<file path="config.mk">
export PLATFORM = asap7
export DESIGN_NAME = hamming_uart_rx
export DESIGN_NICKNAME = d
export VERILOG_FILES = /design/src/rtl/hamming_uart_rx_pkg.sv /design/src/rtl/hamming_uart_rx_seven_seg_mux.sv /design/src/rtl/hamming_uart_rx.sv
export SDC_FILE = /design/constraint.sdc
export NUM_CORES = 1
export LEC_CHECK = 0
export ABC_AREA = 1
export BUFFER_PORTS_ARGS = -buffer_cell BUFx2_ASAP7_75t_R
export CORE_MARGIN = 2
export CORE_UTILIZATION = 61
export CORNER = WC
export DETAILED_ROUTE_END_ITERATION = 10
export PLACE_DENSITY = 0.78
export SLEW_MARGIN = 40
export SYNTH_ARGS = -nofsm -noshare
export SYNTH_HDL_FRONTEND = slang
export SYNTH_HIERARCHICAL = 1
export SYNTH_MINIMUM_KEEP_SIZE = 0
export SYNTH_SLANG_ARGS = --single-unit
</file>
<file path="constraint.sdc">
# times in ps, capacitances in fF
create_clock -name clk -period 450 [get_ports clk]
set_clock_uncertainty 20 [all_clocks]
set_input_delay 112.5 -clock clk [delete_from_list [all_inputs] [get_ports clk]]
set_output_delay 112.5 -clock clk [all_outputs]
set_load 1 [all_outputs]
</file>
<file path="src/rtl/hamming_uart_rx_pkg.sv">
// Shared definitions for the Hamming-coded UART link: default line timing,
// receiver state encoding, byte bit positions and the 7-segment cathode table.
package hamming_uart_rx_pkg;

    localparam int CLK_SPEED_DEFAULT    = 100_000_000;
    localparam int BAUD_RATE_DEFAULT    = 115_200;
    localparam int REFRESH_BITS_DEFAULT = 20;

    // Receiver FSM states, in frame order.
    typedef enum logic [2:0] {
        ST_IDLE,
        ST_START,
        ST_DATA,
        ST_STOP,
        ST_DECODE
    } rx_state_t;

    // Bit positions inside the coded byte {p5,d3,d2,d1,p4,d0,p2,p1}.
    localparam int POS_P1 = 0;
    localparam int POS_P2 = 1;
    localparam int POS_D0 = 2;
    localparam int POS_P4 = 3;
    localparam int POS_D1 = 4;
    localparam int POS_D2 = 5;
    localparam int POS_D3 = 6;
    localparam int POS_P5 = 7;

    // Result of one SECDED decode.
    typedef struct packed {
        logic [3:0] data;
        logic [2:0] syndrome;
        logic       err_single;
        logic       err_double;
    } decode_t;

    // Active-low cathode patterns {g,f,e,d,c,b,a}.
    localparam logic [6:0] SEG_BLANK = 7'b1111111;
    localparam logic [6:0] SEG_ZERO  = 7'b1000000;

    // Decimal digit to active-low cathodes; anything above 9 is blanked.
    function automatic logic [6:0] seg_decode(input logic [3:0] digit);
        logic [6:0] pattern;
        case (digit)
            4'd0:    pattern = 7'b1000000;
            4'd1:    pattern = 7'b1111001;
            4'd2:    pattern = 7'b0100100;
            4'd3:    pattern = 7'b0110000;
            4'd4:    pattern = 7'b0011001;
            4'd5:    pattern = 7'b0010010;
            4'd6:    pattern = 7'b0000010;
            4'd7:    pattern = 7'b1111000;
            4'd8:    pattern = 7'b0000000;
            4'd9:    pattern = 7'b0010000;
            default: pattern = SEG_BLANK;
        endcase
        return pattern;
    endfunction

endpackage

</file>
<file path="src/rtl/hamming_uart_rx_seven_seg_mux.sv">
// Time-multiplexed 4-digit 7-segment driver. The two left digits stay blank;
// the two right digits show a 0-15 value as tens and ones.
module seven_seg_mux
    import hamming_uart_rx_pkg::*;
#(
    parameter int REFRESH_BITS = REFRESH_BITS_DEFAULT
) (
    input  logic       clk,
    input  logic       rst,
    input  logic [3:0] value,
    output logic [6:0] seg,
    output logic [3:0] an
);

    logic [REFRESH_BITS-1:0] refresh_ctr;
    logic [1:0]              sel;
    logic [3:0]              tens;
    logic [3:0]              ones;
    logic [6:0]              seg_next;
    logic [3:0]              an_next;

    // Free-running refresh counter; its top two bits pick the digit.
    always_ff @(posedge clk or posedge rst) begin
        // NOTE: clocked state uses non-blocking assignments so every flop
        // samples pre-edge values regardless of statement order.
        if (rst) refresh_ctr <= '0;
        else     refresh_ctr <= refresh_ctr + 1'b1;
    end

    assign sel = refresh_ctr[REFRESH_BITS-1 -: 2];

    // Split the value into decimal digits and choose anode/cathodes.
    always_comb begin
        // NOTE: every output of this block gets a default first, so no path
        // leaves a signal unassigned and no latch is inferred.
        tens     = 4'd0;
        ones     = value;
        an_next  = 4'b0111;
        seg_next = SEG_BLANK;
        if (value >= 4'd10) begin
            tens = 4'd1;
            ones = value - 4'd10;
        end
        case (sel)
            2'd0: begin
                an_next  = 4'b0111;
                seg_next = SEG_BLANK;
            end
            2'd1: begin
                an_next  = 4'b1011;
                seg_next = SEG_BLANK;
            end
            2'd2: begin
                an_next  = 4'b1101;
                seg_next = seg_decode(tens);
            end
            default: begin
                an_next  = 4'b1110;
                seg_next = seg_decode(ones);
            end
        endcase
    end

    // Register anode and cathodes together so they switch on the same edge.
    always_ff @(posedge clk or posedge rst) begin
        if (rst) begin
            an  <= 4'b0111;
            seg <= SEG_ZERO;
        end else begin
            an  <= an_next;
            seg <= seg_next;
        end
    end

endmodule

</file>
<file path="src/rtl/hamming_uart_rx.sv">
// UART 8N1 receiver with Hamming(8,4) SECDED decode. One coded nibble per
// frame; single-bit errors are corrected, double-bit errors are flagged, and
// the corrected value is shown in decimal on the 7-segment display.
module hamming_uart_rx
    import hamming_uart_rx_pkg::*;
#(
    parameter int CLK_SPEED    = CLK_SPEED_DEFAULT,
    parameter int BAUD_RATE    = BAUD_RATE_DEFAULT,
    parameter int REFRESH_BITS = REFRESH_BITS_DEFAULT
) (
    input  logic       clk,
    input  logic       rst,
    input  logic       rx,
    output logic [3:0] num_out,
    output logic [7:0] raw_byte,
    output logic [2:0] syndrome,
    output logic       valid,
    output logic       err_single,
    output logic       err_double,
    output logic       frame_err,
    output logic [6:0] seg2,
    output logic [3:0] an2
);

    localparam int CLK_CYCLES = CLK_SPEED / BAUD_RATE;
    localparam int CTR_W      = $clog2(CLK_CYCLES);

    localparam logic [CTR_W-1:0] FULL_LAST = CTR_W'(CLK_CYCLES - 1);
    localparam logic [CTR_W-1:0] HALF_LAST = CTR_W'(CLK_CYCLES / 2 - 1);

    rx_state_t        state;
    rx_state_t        next_state;
    logic [1:0]       rx_sync;
    logic             rx_s;
    logic             rx_prev;
    logic [CTR_W-1:0] clk_ctr;
    logic [2:0]       bit_idx;
    logic [7:0]       shreg;

    logic             ctr_clear;
    logic             ctr_inc;
    logic             idx_clear;
    logic             shift_en;
    logic             frame_err_next;
    logic             decode_en;

    logic             s1;
    logic             s2;
    logic             s4;
    logic             parity;
    logic [2:0]       flip_pos;
    logic [7:0]       corrected;
    decode_t          dec;

    // Two-flop synchronizer for the asynchronous line, plus one more flop of
    // history for start-edge detection. All idle high so reset is not an edge.
    always_ff @(posedge clk or posedge rst) begin
        if (rst) begin
            rx_sync <= 2'b11;
            rx_prev <= 1'b1;
        end else begin
            rx_sync <= {rx_sync[0], rx};
            rx_prev <= rx_s;
        end
    end

    assign rx_s = rx_sync[1];

    // FSM state register.
    always_ff @(posedge clk or posedge rst) begin
        if (rst) state <= ST_IDLE;
        else     state <= next_state;
    end

    // Next-state and datapath control for one frame.
    always_comb begin
        next_state     = state;
        ctr_clear      = 1'b0;
        ctr_inc        = 1'b0;
        idx_clear      = 1'b0;
        shift_en       = 1'b0;
        frame_err_next = 1'b0;
        decode_en      = 1'b0;
        case (state)
            ST_IDLE: begin
                ctr_clear = 1'b1;
                if (rx_prev && !rx_s) next_state = ST_START;
            end
            ST_START: begin
                // Mid start bit: a high line means the edge was a glitch.
                if (clk_ctr == HALF_LAST) begin
                    ctr_clear = 1'b1;
                    if (rx_s) begin
                        next_state = ST_IDLE;
                    end else begin
                        idx_clear  = 1'b1;
                        next_state = ST_DATA;
                    end
                end else begin
                    ctr_inc = 1'b1;
                end
            end
            ST_DATA: begin
                if (clk_ctr == FULL_LAST) begin
                    ctr_clear = 1'b1;
                    shift_en  = 1'b1;
                    if (bit_idx == 3'd7) next_state = ST_STOP;
                end else begin
                    ctr_inc = 1'b1;
                end
            end
            ST_STOP: begin
                if (clk_ctr == FULL_LAST) begin
                    ctr_clear = 1'b1;
                    if (rx_s) begin
                        next_state = ST_DECODE;
                    end else begin
                        frame_err_next = 1'b1;
                        next_state     = ST_IDLE;
                    end
                end else begin
                    ctr_inc = 1'b1;
                end
            end
            ST_DECODE: begin
                decode_en  = 1'b1;
                next_state = ST_IDLE;
            end
            default: begin
                next_state = ST_IDLE;
            end
        endcase
    end

    // Bit-period counter, bit index and LSB-first shift register.
    always_ff @(posedge clk or posedge rst) begin
        if (rst) begin
            clk_ctr <= '0;
            bit_idx <= 3'd0;
            shreg   <= 8'h00;
        end else begin
            if (ctr_clear)    clk_ctr <= '0;
            else if (ctr_inc) clk_ctr <= clk_ctr + CTR_W'(1);

            if (idx_clear)     bit_idx <= 3'd0;
            else if (shift_en) bit_idx <= bit_idx + 3'd1;

            if (shift_en) shreg[bit_idx] <= rx_s;
        end
    end

    // SECDED decode of the captured byte.
    always_comb begin
        s1 = shreg[POS_P1] ^ shreg[POS_D0] ^ shreg[POS_D1] ^ shreg[POS_D3];
        s2 = shreg[POS_P2] ^ shreg[POS_D0] ^ shreg[POS_D2] ^ shreg[POS_D3];
        s4 = shreg[POS_P4] ^ shreg[POS_D1] ^ shreg[POS_D2] ^ shreg[POS_D3];
        parity   = ^shreg;
        flip_pos = {s4, s2, s1} - 3'd1;
        corrected = shreg;
        // Odd overall parity with a non-zero syndrome points at the bad bit;
        // a zero syndrome with odd parity means only p5 was hit.
        if (parity && ({s4, s2, s1} != 3'd0)) begin
            corrected = shreg ^ (8'b0000_0001 << flip_pos);
        end
        dec.syndrome   = {s4, s2, s1};
        dec.err_single = parity;
        dec.err_double = !parity && ({s4, s2, s1} != 3'd0);
        dec.data       = {corrected[POS_D3], corrected[POS_D2],
                          corrected[POS_D1], corrected[POS_D0]};
    end

    // Output registers: results and flags change only on a good frame.
    always_ff @(posedge clk or posedge rst) begin
        if (rst) begin
            num_out    <= 4'd0;
            raw_byte   <= 8'h00;
            syndrome   <= 3'd0;
            err_single <= 1'b0;
            err_double <= 1'b0;
            valid      <= 1'b0;
            frame_err  <= 1'b0;
        end else begin
            valid     <= decode_en;
            frame_err <= frame_err_next;
            if (decode_en) begin
                num_out    <= dec.data;
                raw_byte   <= shreg;
                syndrome   <= dec.syndrome;
                err_single <= dec.err_single;
                err_double <= dec.err_double;
            end
        end
    end

    seven_seg_mux #(
        .REFRESH_BITS(REFRESH_BITS)
    ) u_display (
        .clk  (clk),
        .rst  (rst),
        .value(num_out),
        .seg  (seg2),
        .an   (an2)
    );

endmodule

</file>
## Word level (Yosys, flattened, before mapping)

Memory sizes are Yosys's and may differ from the RTL's.
Cells that the tools add are included.

- Register bits after elaboration: 77
- ROM bits: 224
- Input port bits: 3
- Memories kept: 2

- $add $sub $neg: 5
- $lt $le $gt $ge: 3
- Equality and inequality tests: 14
- Shift-type cells: 1
- Multiplexer cells: 33
- Bitwise operators: 10
- Reduce and logical (&&, ||, !) cells: 15

Memories:

| memory | words | bits a word | read ports | clocked after Yosys merged registers in | write ports | line | RTL |
|---|---|---|---|---|---|---|---|
| (name not given) | 16 | 7 | 1 | 0 | 0 | hamming_uart_rx_pkg.sv:43 | `case (digit)` |
| (name not given) | 16 | 7 | 1 | 0 | 0 | hamming_uart_rx_pkg.sv:43 |  |

Operators by type and width:

| kind | count |
|---|---|
| $mux 3 | 8 |
| $add 20x1->20 const B | 1 |
| $mux 10 | 2 |
| $pmux 7 s2 | 1 |
| $mux 1 | 13 |
| $pmux 3 s4 | 1 |
| $pmux 4 s3 | 1 |
| $add 10x1->10 const B | 1 |
| $eq 10x10->1 const B | 1 |
| $eq 10x9->1 const B | 1 |
| $ne 2x2->1 const B | 5 |
| $xor 1x1->1 | 9 |
| $bwmux 8 | 1 |
| $reduce_xor 8->1 | 1 |
| $mux 7 | 1 |
| $shl 1x3->7 const A | 1 |
| $xor 7x7->7 | 1 |
| $eq 3x2->1 const B | 2 |
| $eq 3x3->1 const B | 2 |
| $reduce_and 5->1 | 1 |
| $ge 4x4->1 const B | 1 |
| $logic_and 1x1->1 | 4 |
| $lt 3x4->1 const B | 1 |
| $mux 4 | 1 |
| 17 further kinds | 20 |

## Longest topological paths before layout

Gate-level depths: netlist of run 1.

- Depth after elaboration: 7
- Gate-level depth with buffers: 9

## Hierarchy

Netlist of run 1, hierarchy kept.

Modules (own cells, without submodules):

| module | times used | cells each | area each (um^2) | sequential area each (um^2) |
|---|---|---|---|---|
| hamming_uart_rx | 1 | 311 | 43.798 | 17.438 |
| seven_seg_mux | 1 | 160 | 25.180 | 11.751 |

## Worst setup path after synthesis of run 1

No wires, ideal clock.

- Path kind: reg-to-reg
- Start point: register clk_ctr[4]
- End point: register shreg[3]
- Library setup time: 38.8 ps
- Data arrival time: 363.4 ps
- Data required time: 391.2 ps
- Slack: 27.8 ps
- Cell stages (with the launch flop): 10
- Path buffers: 0
- Cells stage by stage: DFFASRHQNx1 > INVx1 > NOR2x1 > NAND3x1 > NOR2x1 > NAND2x2 > INVx2 > NAND2x1 > OAI21x1 > OAI21x1

- Longest elaborated chain between the ends: 3

RTL lines:

| what | line | RTL |
|---|---|---|
| start: declaration | hamming_uart_rx.sv:36 | `logic [CTR_W-1:0] clk_ctr;` |
| start signal: assignment | hamming_uart_rx.sv:143 | `else if (ctr_inc) clk_ctr <= clk_ctr + CTR_W'(1);` |
| $eq 10x10->1 | hamming_uart_rx.sv:104 | `if (clk_ctr == FULL_LAST) begin` |
| $mux 1 | hamming_uart_rx.sv:104 |  |
| $mux 1 | hamming_uart_rx.sv:84 | `case (state)` |
| end signal: indexed assignment | hamming_uart_rx.sv:148 | `if (shift_en) shreg[bit_idx] <= rx_s;` |
| end: declaration | hamming_uart_rx.sv:38 | `logic [7:0] shreg;` |

Every way passes these cells.
A chain may end at the register's enable or synchronous reset.

## Worst setup path in the final report of run 1

- Start point: register shreg[5]
- End point: register err_single

- Longest elaborated chain between the ends: 1

RTL lines:

| what | line | RTL |
|---|---|---|
| $reduce_xor 8->1 | hamming_uart_rx.sv:157 | `parity = ^shreg;` |
| end signal: assignment | hamming_uart_rx.sv:189 | `err_single <= dec.err_single;` |
| end: declaration | hamming_uart_rx.sv:18 | `output logic err_single,` |

Every way passes these cells.

==> summary.md, run 1 <==
| Metric | Value |
|---|---|
| ANT cells | 0 |
| Total global-route track usage | 0.0607 |
| Reg2reg setup slack | 13 ps |
| Slowest stage cell, crit path | DFFASRHQNx1_ASAP7_75t_R |
| Wire length of the first global-routing pass | 1740 um |
| Worst-Margin Slew | 151 ps |
| Kind of critical path | register to register |
| Number of rows in the core area | 38 |
| Total routed wirelength | 1030 um |
| Leakage power figure | 0.879 uW |
| Synth async-reset ratio | 1.00 |
| Max_cap viols | 0 |
| Worst setup EP type | register |
| Worst path arrival time | 487 ps |
| Largest stage delay on the critical path | 142 ps |
| Via count of the first global-routing pass | 3872 |
| CTS Buf Count | 9 |
| Clock tree root buffer cell | BUFx2_ASAP7_75t_R |
| Synthesized-area fraction occupied by ao, oa, aoi and oai cells | 0.125 |
| Number of remaining DRC errors | 0 |
| Adder-cell share of the synthesized area | 0 |
| Flip-flop cell with the highest count after synthesis | DFFASRHQNx1_ASAP7_75t_R |
| Path type of the worst min-delay path | primary input to register |
| Global-route congestion overflow total | 0 |
| Sequential fraction of the synthesis area | 0.423 |
| Detailed-route wire length per cell | 1.51 um |
| Post-Layout Inst Area | 78.6 um^2 |
| YS warnings | 33 |
| Cell Chain, Critical Path | XOR2x1 -> XOR2x2 -> NOR2x2 -> NOR2x2 -> NAND2x1 -> OA21x2 |
| Period utilisation layout | 0.970 |
| Total of buffers placed on input and output ports | 32 |
| Distinct cell type count after synthesis | 35 |
| Deepest clock path buffer count | 2 |
| Result of the run | complete, no violations |
| Launching element type of the critical path | register |
| Core region area | 108 um^2 |
| Detailed Place HPWL | 831 um |
| Simple-gate portion of the synthesized area | 0.262 |
| Die height | 14.6 um |
| Initial Utilization | 0.638 |
| Die area | 214 um^2 |
| Final count of negative-setup-slack endpoints | 0 |
| Count of mapped cells out of synthesis | 471 |
| Number of clock sinks | 77 |
| Last weighted congestion value of the routability-driven placer | 0.533 |
| Worst slew slack as a fraction of its limit | 0.527 |
| Total Nets Final | 606 |
| Slew Limit Fails | 0 |
| Maximum number of pins on one net before global-route repair | 26 |
| Clock transition at path regs | 54 ps |
| Highest clock rate | 2290 MHz |
| Htree depth | 3 |
| Violation count after the first detailed-routing iteration | 77 |
| Xor and xnor area share after synthesis | 0.100 |
| Summed negative setup slack over all endpoints | 0 ps |
| Shortest clock period the worst path allows after layout | 437 ps |
| Synthesis-to-finish area growth | 14.0% |
| Clock network latency to the later pin of the worst-skew pair | 98 ps |
| Max FO, Critical Path | 5 |
| Num ports | 33 |
| CTS tree | done |
| Crit path top cell by count | NOR2x2_ASAP7_75t_R |
| DR pass1 iterations | 3 |
| Share of final-layout standard cells stronger than drive strength 1 | 0.285 |
| Flops & latches, synth | 77 |
| Fin. Hold Viols | 0 |
| Via count | 4032 |
| Vias per cell | 5.91 |
| Instance area at placement | 76.4 um^2 |
| Syn avg cell area | 0.146 um^2 |
| Mapped Area | 69.0 um^2 |
| Data required time of the critical path | 501 ps |
| Horiz. Die Dim | 14.6 um |
| Maximum resistive drop on vdd | 2.53 mV |
| Combinational family with the most area after synthesis | simple AND/OR/NAND/NOR gates |
| Power density over the cells | 4760 mW/mm^2 |
| Number of antenna-violating nets in the routed design | 0 |
[path summary, 6_finish.rpt]
check / startpoint / endpoint / cells past startpoint
setup / recovery: shreg[5]$_DFFE_PP0P_ / err_single$_DFFE_PP0P_ / 6
hold / removal: rx / rx_sync[0]$_DFF_PP1_ / 2
setup reg to reg: shreg[5]$_DFFE_PP0P_ / err_single$_DFFE_PP0P_ / 6
hold reg to reg: rx_sync[0]$_DFF_PP1_ / rx_sync[1]$_DFF_PP1_ / 1
max in group asynchronous: rst / valid$_DFF_PP0_ / 6
min in group asynchronous: rst / clk_ctr[7]$_DFFE_PP0P_ / 3
[cells by family (layout without fill, tap and decap cells)]
logic type,after synthesis,in the layout
AND/OR/NAND/NOR,170,170
buffers and inverters,101,161
AO/OA/AOI/OAI,79,79
flip-flops,77,77
other,2,77
XOR/XNOR,42,42
[synthesized netlist by cell type, types with 5 or more instances]
| cell type | instances | area share |
|---|---|---|
| INVx1_ASAP7_75t_R | 80 | 0.051 |
| DFFASRHQNx1_ASAP7_75t_R | 77 | 0.42 |
| NAND2x1_ASAP7_75t_R | 49 | 0.062 |
| NOR2x1_ASAP7_75t_R | 44 | 0.056 |
| OAI21x1_ASAP7_75t_R | 36 | 0.061 |
| XOR2x2_ASAP7_75t_R | 26 | 0.060 |
| NOR2x2_ASAP7_75t_R | 24 | 0.051 |
| AO21x1_ASAP7_75t_R | 15 | 0.019 |
| AOI21x1_ASAP7_75t_R | 13 | 0.022 |
| OA21x2_ASAP7_75t_R | 11 | 0.016 |
| AND2x2_ASAP7_75t_R | 9 | 0.011 |
| AND3x1_ASAP7_75t_R | 9 | 0.011 |
| NAND3x1_ASAP7_75t_R | 9 | 0.021 |
| XOR2x1_ASAP7_75t_R | 9 | 0.023 |
| OR3x1_ASAP7_75t_R | 7 | 0.0089 |
| NAND2x2_ASAP7_75t_R | 6 | 0.013 |
| INVx2_ASAP7_75t_R | 5 | 0.0042 |
[sequential cells by signal (all words and copies together), names as in the netlist]
signal	count
u_display/refresh_ctr	20
bit_idx	3
num_out	4
rx_prev	1
valid	1
shreg	8
u_display/an	4
u_display/seg	7
err_single	1
rx_sync	2
err_double	1
frame_err	1
raw_byte	8
syndrome	3
clk_ctr	10
state	3
[routing by layer]
layer | wire length, um | track usage | vias to the layer above
M1 | - | - | 1590
M2 | 382 | 0.131 | 2246
M3 | 557 | 0.132 | 172
M4 | 75 | 0.0192 | 24
M5 | 14 | 0.0130 | 0
M6 | 0 | 0 | 0
M7 | 0 | 0 | -
[worst max-delay path, delay by kind of cell (launching register included)]
kind             cells  cell delay (ps)
AO/OA/AOI/OAI        1               38
XOR/XNOR             2              120
flip-flops           1              142
AND/OR/NAND/NOR      3               88
[cells in the final DEF, fill, tap and decap left out, types with 3 or more instances in the layout]
cell type                count
BUFx10_ASAP7_75t_R           3
BUFx3_ASAP7_75t_R            3
AND2x2_ASAP7_75t_R           9
INVx1_ASAP7_75t_R           76
TIEHIx1_ASAP7_75t_R         77
XOR2x2_ASAP7_75t_R          26
OA21x2_ASAP7_75t_R          11
NOR2x1_ASAP7_75t_R          44
AO21x1_ASAP7_75t_R          15
NAND3x1_ASAP7_75t_R          9
NAND2x2_ASAP7_75t_R          6
DFFASRHQNx1_ASAP7_75t_R     77
OR3x1_ASAP7_75t_R            7
BUFx6f_ASAP7_75t_R           3
NOR3x1_ASAP7_75t_R           4
AND3x1_ASAP7_75t_R           9
XOR2x1_ASAP7_75t_R           9
XNOR2x2_ASAP7_75t_R          3
NAND2x1_ASAP7_75t_R         49
INVx2_ASAP7_75t_R            9
AOI21x1_ASAP7_75t_R         13
AND2x4_ASAP7_75t_R           4
AO21x2_ASAP7_75t_R           3
NOR2x2_ASAP7_75t_R          24
XNOR2x1_ASAP7_75t_R          4
OAI21x1_ASAP7_75t_R         36
BUFx2_ASAP7_75t_R           62
[report_power, final]
| group | internal, uW | switching, uW |
|---|---|---|
| sequential | 133 | 13.7 |
| combinational | 60.0 | 75.1 |
| clock | 40.9 | 50.0 |
[timing repair]
item	in CTS	in global routing
endpoints found under the hold margin	1	2
hold buffers	1	1
setup endpoints to repair	1	16
resized for setup	1	1
setup buffers	0	3
[area by class of cell]
class,instances,area [um^2]
clock buffers,14,1.41
tie cells,77,3.37
inverters,89,4.30
repair buffers,58,4.53
multi-input cells,291,33.6
well taps,76,2.22
flip-flops and latches,77,29.2
fillers,586,29.4
[metrics by stage]
| stage | util | hold WS, ps | total power (uW) | std cells | worst slack [ps] |
|---|---|---|---|---|---|
| after global routing | 0.728 | 1.90 | 388 | 682 | -2.36 |
| after global placement | 0.707 | 48.8 | 282 | 661 | 21.0 |
| after detailed placement | 0.707 | 50.5 | 284 | 661 | 12.4 |
| final | 0.728 | 12.5 | 374 | 682 | 13.3 |
| after floorplan | - | 47.2 | 263 | 546 | 27.8 |
| after CTS | 0.721 | 9.75 | 373 | 676 | 3.94 |
Power figures use the tool's default switching activity.
==> run 2, diff against run 1 <==
--- a/config.mk
+++ b/config.mk
@@ -12,6 +12,7 @@
 export CORNER = WC
 export DETAILED_ROUTE_END_ITERATION = 10
 export PLACE_DENSITY = 0.78
+export SKIP_LAST_GASP = 1
 export SLEW_MARGIN = 40
 export SYNTH_ARGS = -nofsm -noshare
 export SYNTH_HDL_FRONTEND = slang
==> constraint.sdc (replaced) <==
# times in ps, capacitances in fF
create_clock -name clk -period 450 [get_ports clk]
set_clock_uncertainty 20 [all_clocks]
set_input_delay 90 -clock clk [delete_from_list [all_inputs] [get_ports clk]]
set_output_delay 90 -clock clk [all_outputs]
set_load 1 [all_outputs]
==> run 2 against run 1 <==
Sequential cell count is the same. Sequential power is essentially flat. Worst setup slack gained 2.5 ps. Power grew 1.2%. Combinational power is essentially flat. Final area grew 0.76%. Count of clock-buffer cells in the layout is the same. Cell count grew 1.0%. First-iteration DRC count shrank 1.3%. Clock power grew 3.4%. Register-to-register slack gained 3 ps. Wire length shrank 1.1%. Critical path type unchanged.
==> summary.md, run 2 (synthesis results as in run 1) <==
| Metric | Value |
|---|---|
| Result of the run | complete, no violations |
| Path type of the worst min-delay path | primary input to register |
| Startpoint of the worst-slack reg-to-reg timing path | clk_ctr[4]$_DFFE_PP0P_ |
| CTS tree | done |
| Largest registers | u_display/refresh_ctr x20, clk_ctr x10 |
| Clock tree root buffer cell | BUFx2_ASAP7_75t_R |
| CTS Buf Count | 9 |
| Worst slew slack as a fraction of its limit | 0.517 |
| Number of clock sinks | 77 |
| Global-route congestion overflow total | 0 |
| Worst slack after detailed placement | 13.6 ps |
| Maximum resistive drop on vdd | 2.51 mV |
| Share of final-layout standard cells stronger than drive strength 1 | 0.290 |
| Most frequent cells in the layout | 78 x INVx1_ASAP7_75t_R, 77 x DFFASRHQNx1_ASAP7_75t_R, 77 x TIEHIx1_ASAP7_75t_R, 66 x BUFx2_ASAP7_75t_R, 49 x NAND2x1_ASAP7_75t_R |
| Final setup slack of the worst path | 15.8 ps |
| Num ports | 33 |
| Data required time of the critical path | 508 ps |
| Highest clock rate | 2300 MHz |
| Synthesis-to-finish area growth | 14.8% |
| Htree depth | 3 |
| Via count of the first global-routing pass | 3866 |
| DR pass1 iterations | 4 |
| Kind of critical path | register to register |
| Number of rows in the core area | 38 |
| Sequential share of power | 0.390 |
| Total global-route track usage | 0.0607 |
| Clock transition at path regs | 57 ps |
| Beginning of the critical path | clk_ctr[4]$_DFFE_PP0P_ |
| Detail Route M3 WL | 556 um |
| Number of remaining DRC errors | 0 |
| Post-cts sizing count | 0 |
| Core region area | 108 um^2 |
| Total Nets Final | 611 |
| Leakage power figure | 0.891 uW |
| Vias per cell | 5.87 |
| Worst setup EP type | register |
| Detailed-route wire length per cell | 1.48 um |
| Internal portion of total power | 236 uW |
| Fraction of power spent switching nets | 0.374 |
| Worst hold slack | 14.7 ps |
| Launching element type of the critical path | register |
| Reg2Reg Depth | 9 |
| Initial Utilization | 0.638 |
| Power density over the cells | 4780 mW/mm^2 |
| Wl on M2 | 371 um |
| ANT cells | 0 |
| Worst path arrival time | 492 ps |
| Fillers | 547 |
| Die height | 14.6 um |
| Fraction of power consumed by combinational cells | 0.362 |
| Shortest clock period the worst path allows after layout | 434 ps |
| Detailed Place HPWL | 822 um |
| Largest reg by FF count | u_display/refresh_ctr |
| Horiz. Die Dim | 14.6 um |
| M4 layer wire length in the routed design | 72 um |
| R2r endpoint | clk_ctr[1]$_DFFE_PP0P_ |
| Worst-Margin Slew | 155 ps |
| Violation count after the first detailed-routing iteration | 76 |
| Deepest clock path buffer count | 2 |
| Total routed wirelength | 1020 um |
| Setup crit end | clk_ctr[1]$_DFFE_PP0P_ |
| Power consumption | 379 uW |
| Reg2reg setup slack | 16 ps |
| Slew Limit Fails | 0 |
| Fin. Hold Viols | 0 |
| Hold path startpoint | rx |
| Max FFs per register | 20 |
| Final count of negative-setup-slack endpoints | 0 |
| Maximum number of pins on one net before global-route repair | 26 |
| Most common cell after layout, fill and taps aside | INVx1_ASAP7_75t_R |
| Proportion of power drawn by the clock network | 0.248 |
| Via count | 4041 |
| Last weighted congestion value of the routability-driven placer | 0.527 |
| Clock network latency to the later pin of the worst-skew pair | 98 ps |
| Die area | 214 um^2 |
| Max FO, Critical Path | 6 |
| Period utilisation layout | 0.965 |
| Summed negative setup slack over all endpoints | 0 ps |
| P_sw | 142 uW |
| Number of antenna-violating nets in the routed design | 0 |
| Max_cap viols | 0 |
| Total of buffers placed on input and output ports | 32 |
| Wire length of the first global-routing pass | 1760 um |
-- run 2: cell types whose count changed in the layout (fill, tap and decap cells not counted), moves of 2 or more --
cell                previous run  this run
BUFx2_ASAP7_75t_R             62        66
BUFx6f_ASAP7_75t_R             3         5
INVx1_ASAP7_75t_R             76        78
INVx2_ASAP7_75t_R              9         7
-- run 2: through the flow --
stage | cells | util | instance area, um^2
2_1_floorplan | 546 | - | 72.3
3_3_place_gp | 661 | 0.707 | 76.4
3_5_place_dp | 661 | 0.707 | 76.4
4_1_cts | 680 | 0.724 | 78.2
5_1_grt | 689 | 0.733 | 79.2
6_report | 689 | 0.733 | 79.2
-- run 2: worst min path at each step --
stage          slack, ps                    to  cells after the start
6_report              15  rx_sync[0]$_DFF_PP1_                      3
5_1_grt                3  rx_sync[0]$_DFF_PP1_                      3
4_1_cts               10  rx_sync[0]$_DFF_PP1_                      3
3_5_place_dp          49  rx_sync[1]$_DFF_PP1_                      1
3_3_place_gp          48  rx_sync[1]$_DFF_PP1_                      1
2_1_floorplan         47  rx_sync[1]$_DFF_PP1_                      1
-- run 2: metal layers --
| metal | track usage | part of all wire | vias to the layer above |
|---|---|---|---|
| M1 | - | - | 1606 |
| M2 | 0.132 | 0.36 | 2241 |
| M3 | 0.133 | 0.55 | 163 |
| M4 | 0.0129 | 0.071 | 31 |
| M5 | 0.0170 | 0.018 | 0 |
| M6 | 0 | 0 | 0 |
| M7 | 0 | 0 | - |
-- run 2: worst max-delay path: stages (launching register included) --
cell and delay (ps):
DFFASRHQNx1_ASAP7_75t_R 117, BUFx3_ASAP7_75t_R 43, NOR2x2_ASAP7_75t_R 19, NAND2x1_ASAP7_75t_R 28, NOR2x1_ASAP7_75t_R 31, NAND3x2_ASAP7_75t_R 31, NAND2x1_ASAP7_75t_R 18, AO21x2_ASAP7_75t_R 48
BUFx6f_ASAP7_75t_R 40, NOR2x2_ASAP7_75t_R 16
-- run 2: timing repair --
item | CTS | global route
setup buffers | 0 | 6
setup endpoints to repair | 0 | 16
hold buffers | 3 | 1
endpoints found under the hold margin | 16 | 3
-- run 2: final cells by class --
class / instances / area, um^2 / share of cell area
inverters: 89 / 4.27 / 0.0539
flip-flops and latches: 77 / 29.2 / 0.368
clock buffers: 14 / 1.39 / 0.0175
multi-input cells: 291 / 33.6 / 0.424
tie cells: 77 / 3.37 / 0.0425
clock inverters: 2 / 0.160 / 0.00202
repair buffers: 63 / 5.03 / 0.0635
well taps: 76 / 2.22 / 0.0280
-- run 2: power by group through the flow --
stage	clock, uW	sequential (uW)	combinational (uW)
floorplan	0	150	113
global placement	0	151	131
detailed placement	0	152	133
CTS	94.8	148	134
global route	99.7	149	145
finish	94.0	147	137
==> run 3, diff against run 2 <==
--- a/config.mk
+++ b/config.mk
@@ -7,6 +7,7 @@
 export LEC_CHECK = 0
 export ABC_AREA = 1
 export BUFFER_PORTS_ARGS = -buffer_cell BUFx2_ASAP7_75t_R
+export CORE_ASPECT_RATIO = 2
 export CORE_MARGIN = 2
 export CORE_UTILIZATION = 61
 export CORNER = WC
==> run 3 against run 2 <==
First-iteration DRC count rose by 28%. Combinational power barely moved. Utilization fell by 0.86 points. Sequential cell count did not move. Wire length rose by 12%. Clock power rose by 11%. Final area rose by 1.2%.
==> summary.md, run 3 (synthesis results as in run 1) <==
| Metric | Value |
|---|---|
| Post-cts sizing count | 0 |
| Launching element type of the critical path | register |
| Detailed-route wire length per cell | 1.58 um |
| Beginning of the critical path | clk_ctr[4]$_DFFE_PP0P_ |
| ANT cells | 0 |
| Detail Route M3 WL | 744 um |
| Violation count after the first detailed-routing iteration | 97 |
| Global-route congestion overflow total | 0 |
| Last weighted congestion value of the routability-driven placer | 0.579 |
| Max_cap viols | 0 |
| Vias per cell | 5.62 |
| Data required time of the critical path | 494 ps |
| Highest clock rate | 2260 MHz |
| Reg2reg setup slack | 8 ps |
| Share of final-layout standard cells stronger than drive strength 1 | 0.290 |
| Startpoint of the worst-slack reg-to-reg timing path | clk_ctr[4]$_DFFE_PP0P_ |
| Die area | 219 um^2 |
| RSZ-0062 raised after global routing | false |
| Num ports | 33 |
| Number of rows in the core area | 55 |
| Power density over the cells | 4870 mW/mm^2 |
| Max FFs per register | 20 |
| Instance area at placement | 78.2 um^2 |
| CTS Buf Count | 9 |
| DR pass1 iterations | 3 |
| Horiz. Die Dim | 11.5 um |
| Final setup slack of the worst path | 7.99 ps |
| Clock transition at path regs | 37 ps |
| Maximum resistive drop on vdd | 2.19 mV |
| Crit-path leading delay family | simple AND/OR/NAND/NOR gates |
| Post-Place Cells | 704 |
| Final std cells w/o fill | 723 |
| Most common cell after layout, fill and taps aside | INVx1_ASAP7_75t_R |
| Total global-route track usage | 0.0659 |
| Detailed Place HPWL | 974 um |
| Worst path arrival time | 486 ps |
| Result of the run | complete, no violations |
| Htree depth | 3 |
| Total of buffers placed on input and output ports | 32 |
| Clock tree root buffer cell | BUFx4_ASAP7_75t_R |
| Worst slew slack as a fraction of its limit | 0.466 |
| Total routed wirelength | 1140 um |
| Largest registers | u_display/refresh_ctr x20, clk_ctr x10 |
| Wl on M2 | 316 um |
| M4 layer wire length in the routed design | 55 um |
| Slowest stage cell, crit path | DFFASRHQNx1_ASAP7_75t_R |
| R2r endpoint | clk_ctr[9]$_DFFE_PP0P_ |
| Final count of negative-setup-slack endpoints | 0 |
| Shortest clock period the worst path allows after layout | 442 ps |
| Period utilisation layout | 0.982 |
| Via count | 4060 |
| Total Nets Final | 611 |
| Largest stage delay on the critical path | 100 ps |
| Wire length of the first global-routing pass | 1900 um |
| Number of antenna-violating nets in the routed design | 0 |
| Worst setup EP type | register |
| Synthesis-to-finish area growth | 16.3% |
| CTS tree | done |
| Core region area | 111 um^2 |
| Clock network latency to the later pin of the worst-skew pair | 92 ps |
| Die height | 19.0 um |
| Path type of the worst min-delay path | primary input to asynchronous set/reset pin |
| Slew Limit Fails | 0 |
| Reg2Reg Depth | 9 |
| Fin. Hold Viols | 0 |
| Worst-Margin Slew | 171 ps |
| Deepest clock path buffer count | 2 |
| Kind of critical path | register to register |
| Worst slack after detailed placement | 11.3 ps |
| Most frequent cells in the layout | 78 x INVx1_ASAP7_75t_R, 77 x DFFASRHQNx1_ASAP7_75t_R, 77 x TIEHIx1_ASAP7_75t_R, 59 x BUFx2_ASAP7_75t_R, 49 x NAND2x1_ASAP7_75t_R |
| Power consumption | 391 uW |
| Leakage power figure | 0.894 uW |
| Cell Chain, Critical Path | BUFx3 -> NOR2x2 -> NAND2x1 -> NOR2x1 -> NAND3x2 -> NAND2x1 -> AO21x2 -> BUFx3 -> NOR2x2 |
| Summed negative setup slack over all endpoints | 0 ps |
| Via count of the first global-routing pass | 4178 |
| Number of clock sinks | 77 |
| Critical path buffer and inverter count | 2 |
| Fillers | 561 |
| Initial Utilization | 0.623 |
| Number of remaining DRC errors | 0 |
| Maximum number of pins on one net before global-route repair | 27 |
| Max FO, Critical Path | 4 |
| Post-Layout Inst Area | 80.2 um^2 |
| Top routing layer used | M5 |
| Largest reg by FF count | u_display/refresh_ctr |
==> run 3: changes by cell type in the layout (fill, tap and decap cells not counted), sizes merged <==
cell,previous run,this run
INV,91,93
BUF,77,75
==> run 3: worst max path at each step <==
stage,to,cells after the start
after floorplan,shreg[3]$_DFFE_PP0P_,9
after global placement,err_single$_DFFE_PP0P_,6
after detailed placement,shreg[3]$_DFFE_PP0P_,9
after CTS,shreg[3]$_DFFE_PP0P_,9
after global routing,clk_ctr[9]$_DFFE_PP0P_,9
final,clk_ctr[9]$_DFFE_PP0P_,9
==> run 3: power breakdown <==
part / switching, uW / internal [uW] / total (uW)
Clock: 55.8 / 48.1 / 104
Combinational: 77.2 / 61.8 / 140
Sequential: 13.2 / 134 / 147
Total: 146 / 244 / 391
==> run 3: stage by stage <==
step | hold slack, ps | utilization
floorplan | 47.2 | -
global placement | 49.4 | 0.707
detailed placement | 50.7 | 0.707
CTS | 12.4 | 0.724
global route | 11.6 | 0.725
finish | 13.1 | 0.725
==> run 3: cell type report <==
cell class | count | area, um^2 | area share
inverters | 89 | 4.27 | 0.0533
repair buffers | 63 | 4.81 | 0.0600
clock buffers | 12 | 1.40 | 0.0175
multi-input cells | 291 | 33.6 | 0.419
tie cells | 77 | 3.37 | 0.0420
clock inverters | 4 | 0.350 | 0.00436
flip-flops and latches | 77 | 29.2 | 0.364
well taps | 110 | 3.21 | 0.0400
==> run 3: metal layers <==
layer / GRT usage / vias to the layer above
M3: 0.178 / 147
M2: 0.102 / 2280
M4: 0.0149 / 27
M7: 0 / -
M1: - / 1606
M6: 0 / 0
M5: 0.0171 / 0
==> run 3: repair_timing <==
item,4_1_cts,5_1_grt
setup endpoints to repair,0,4
setup buffers,0,1
endpoints found under the hold margin,1,0
hold buffers,2,0
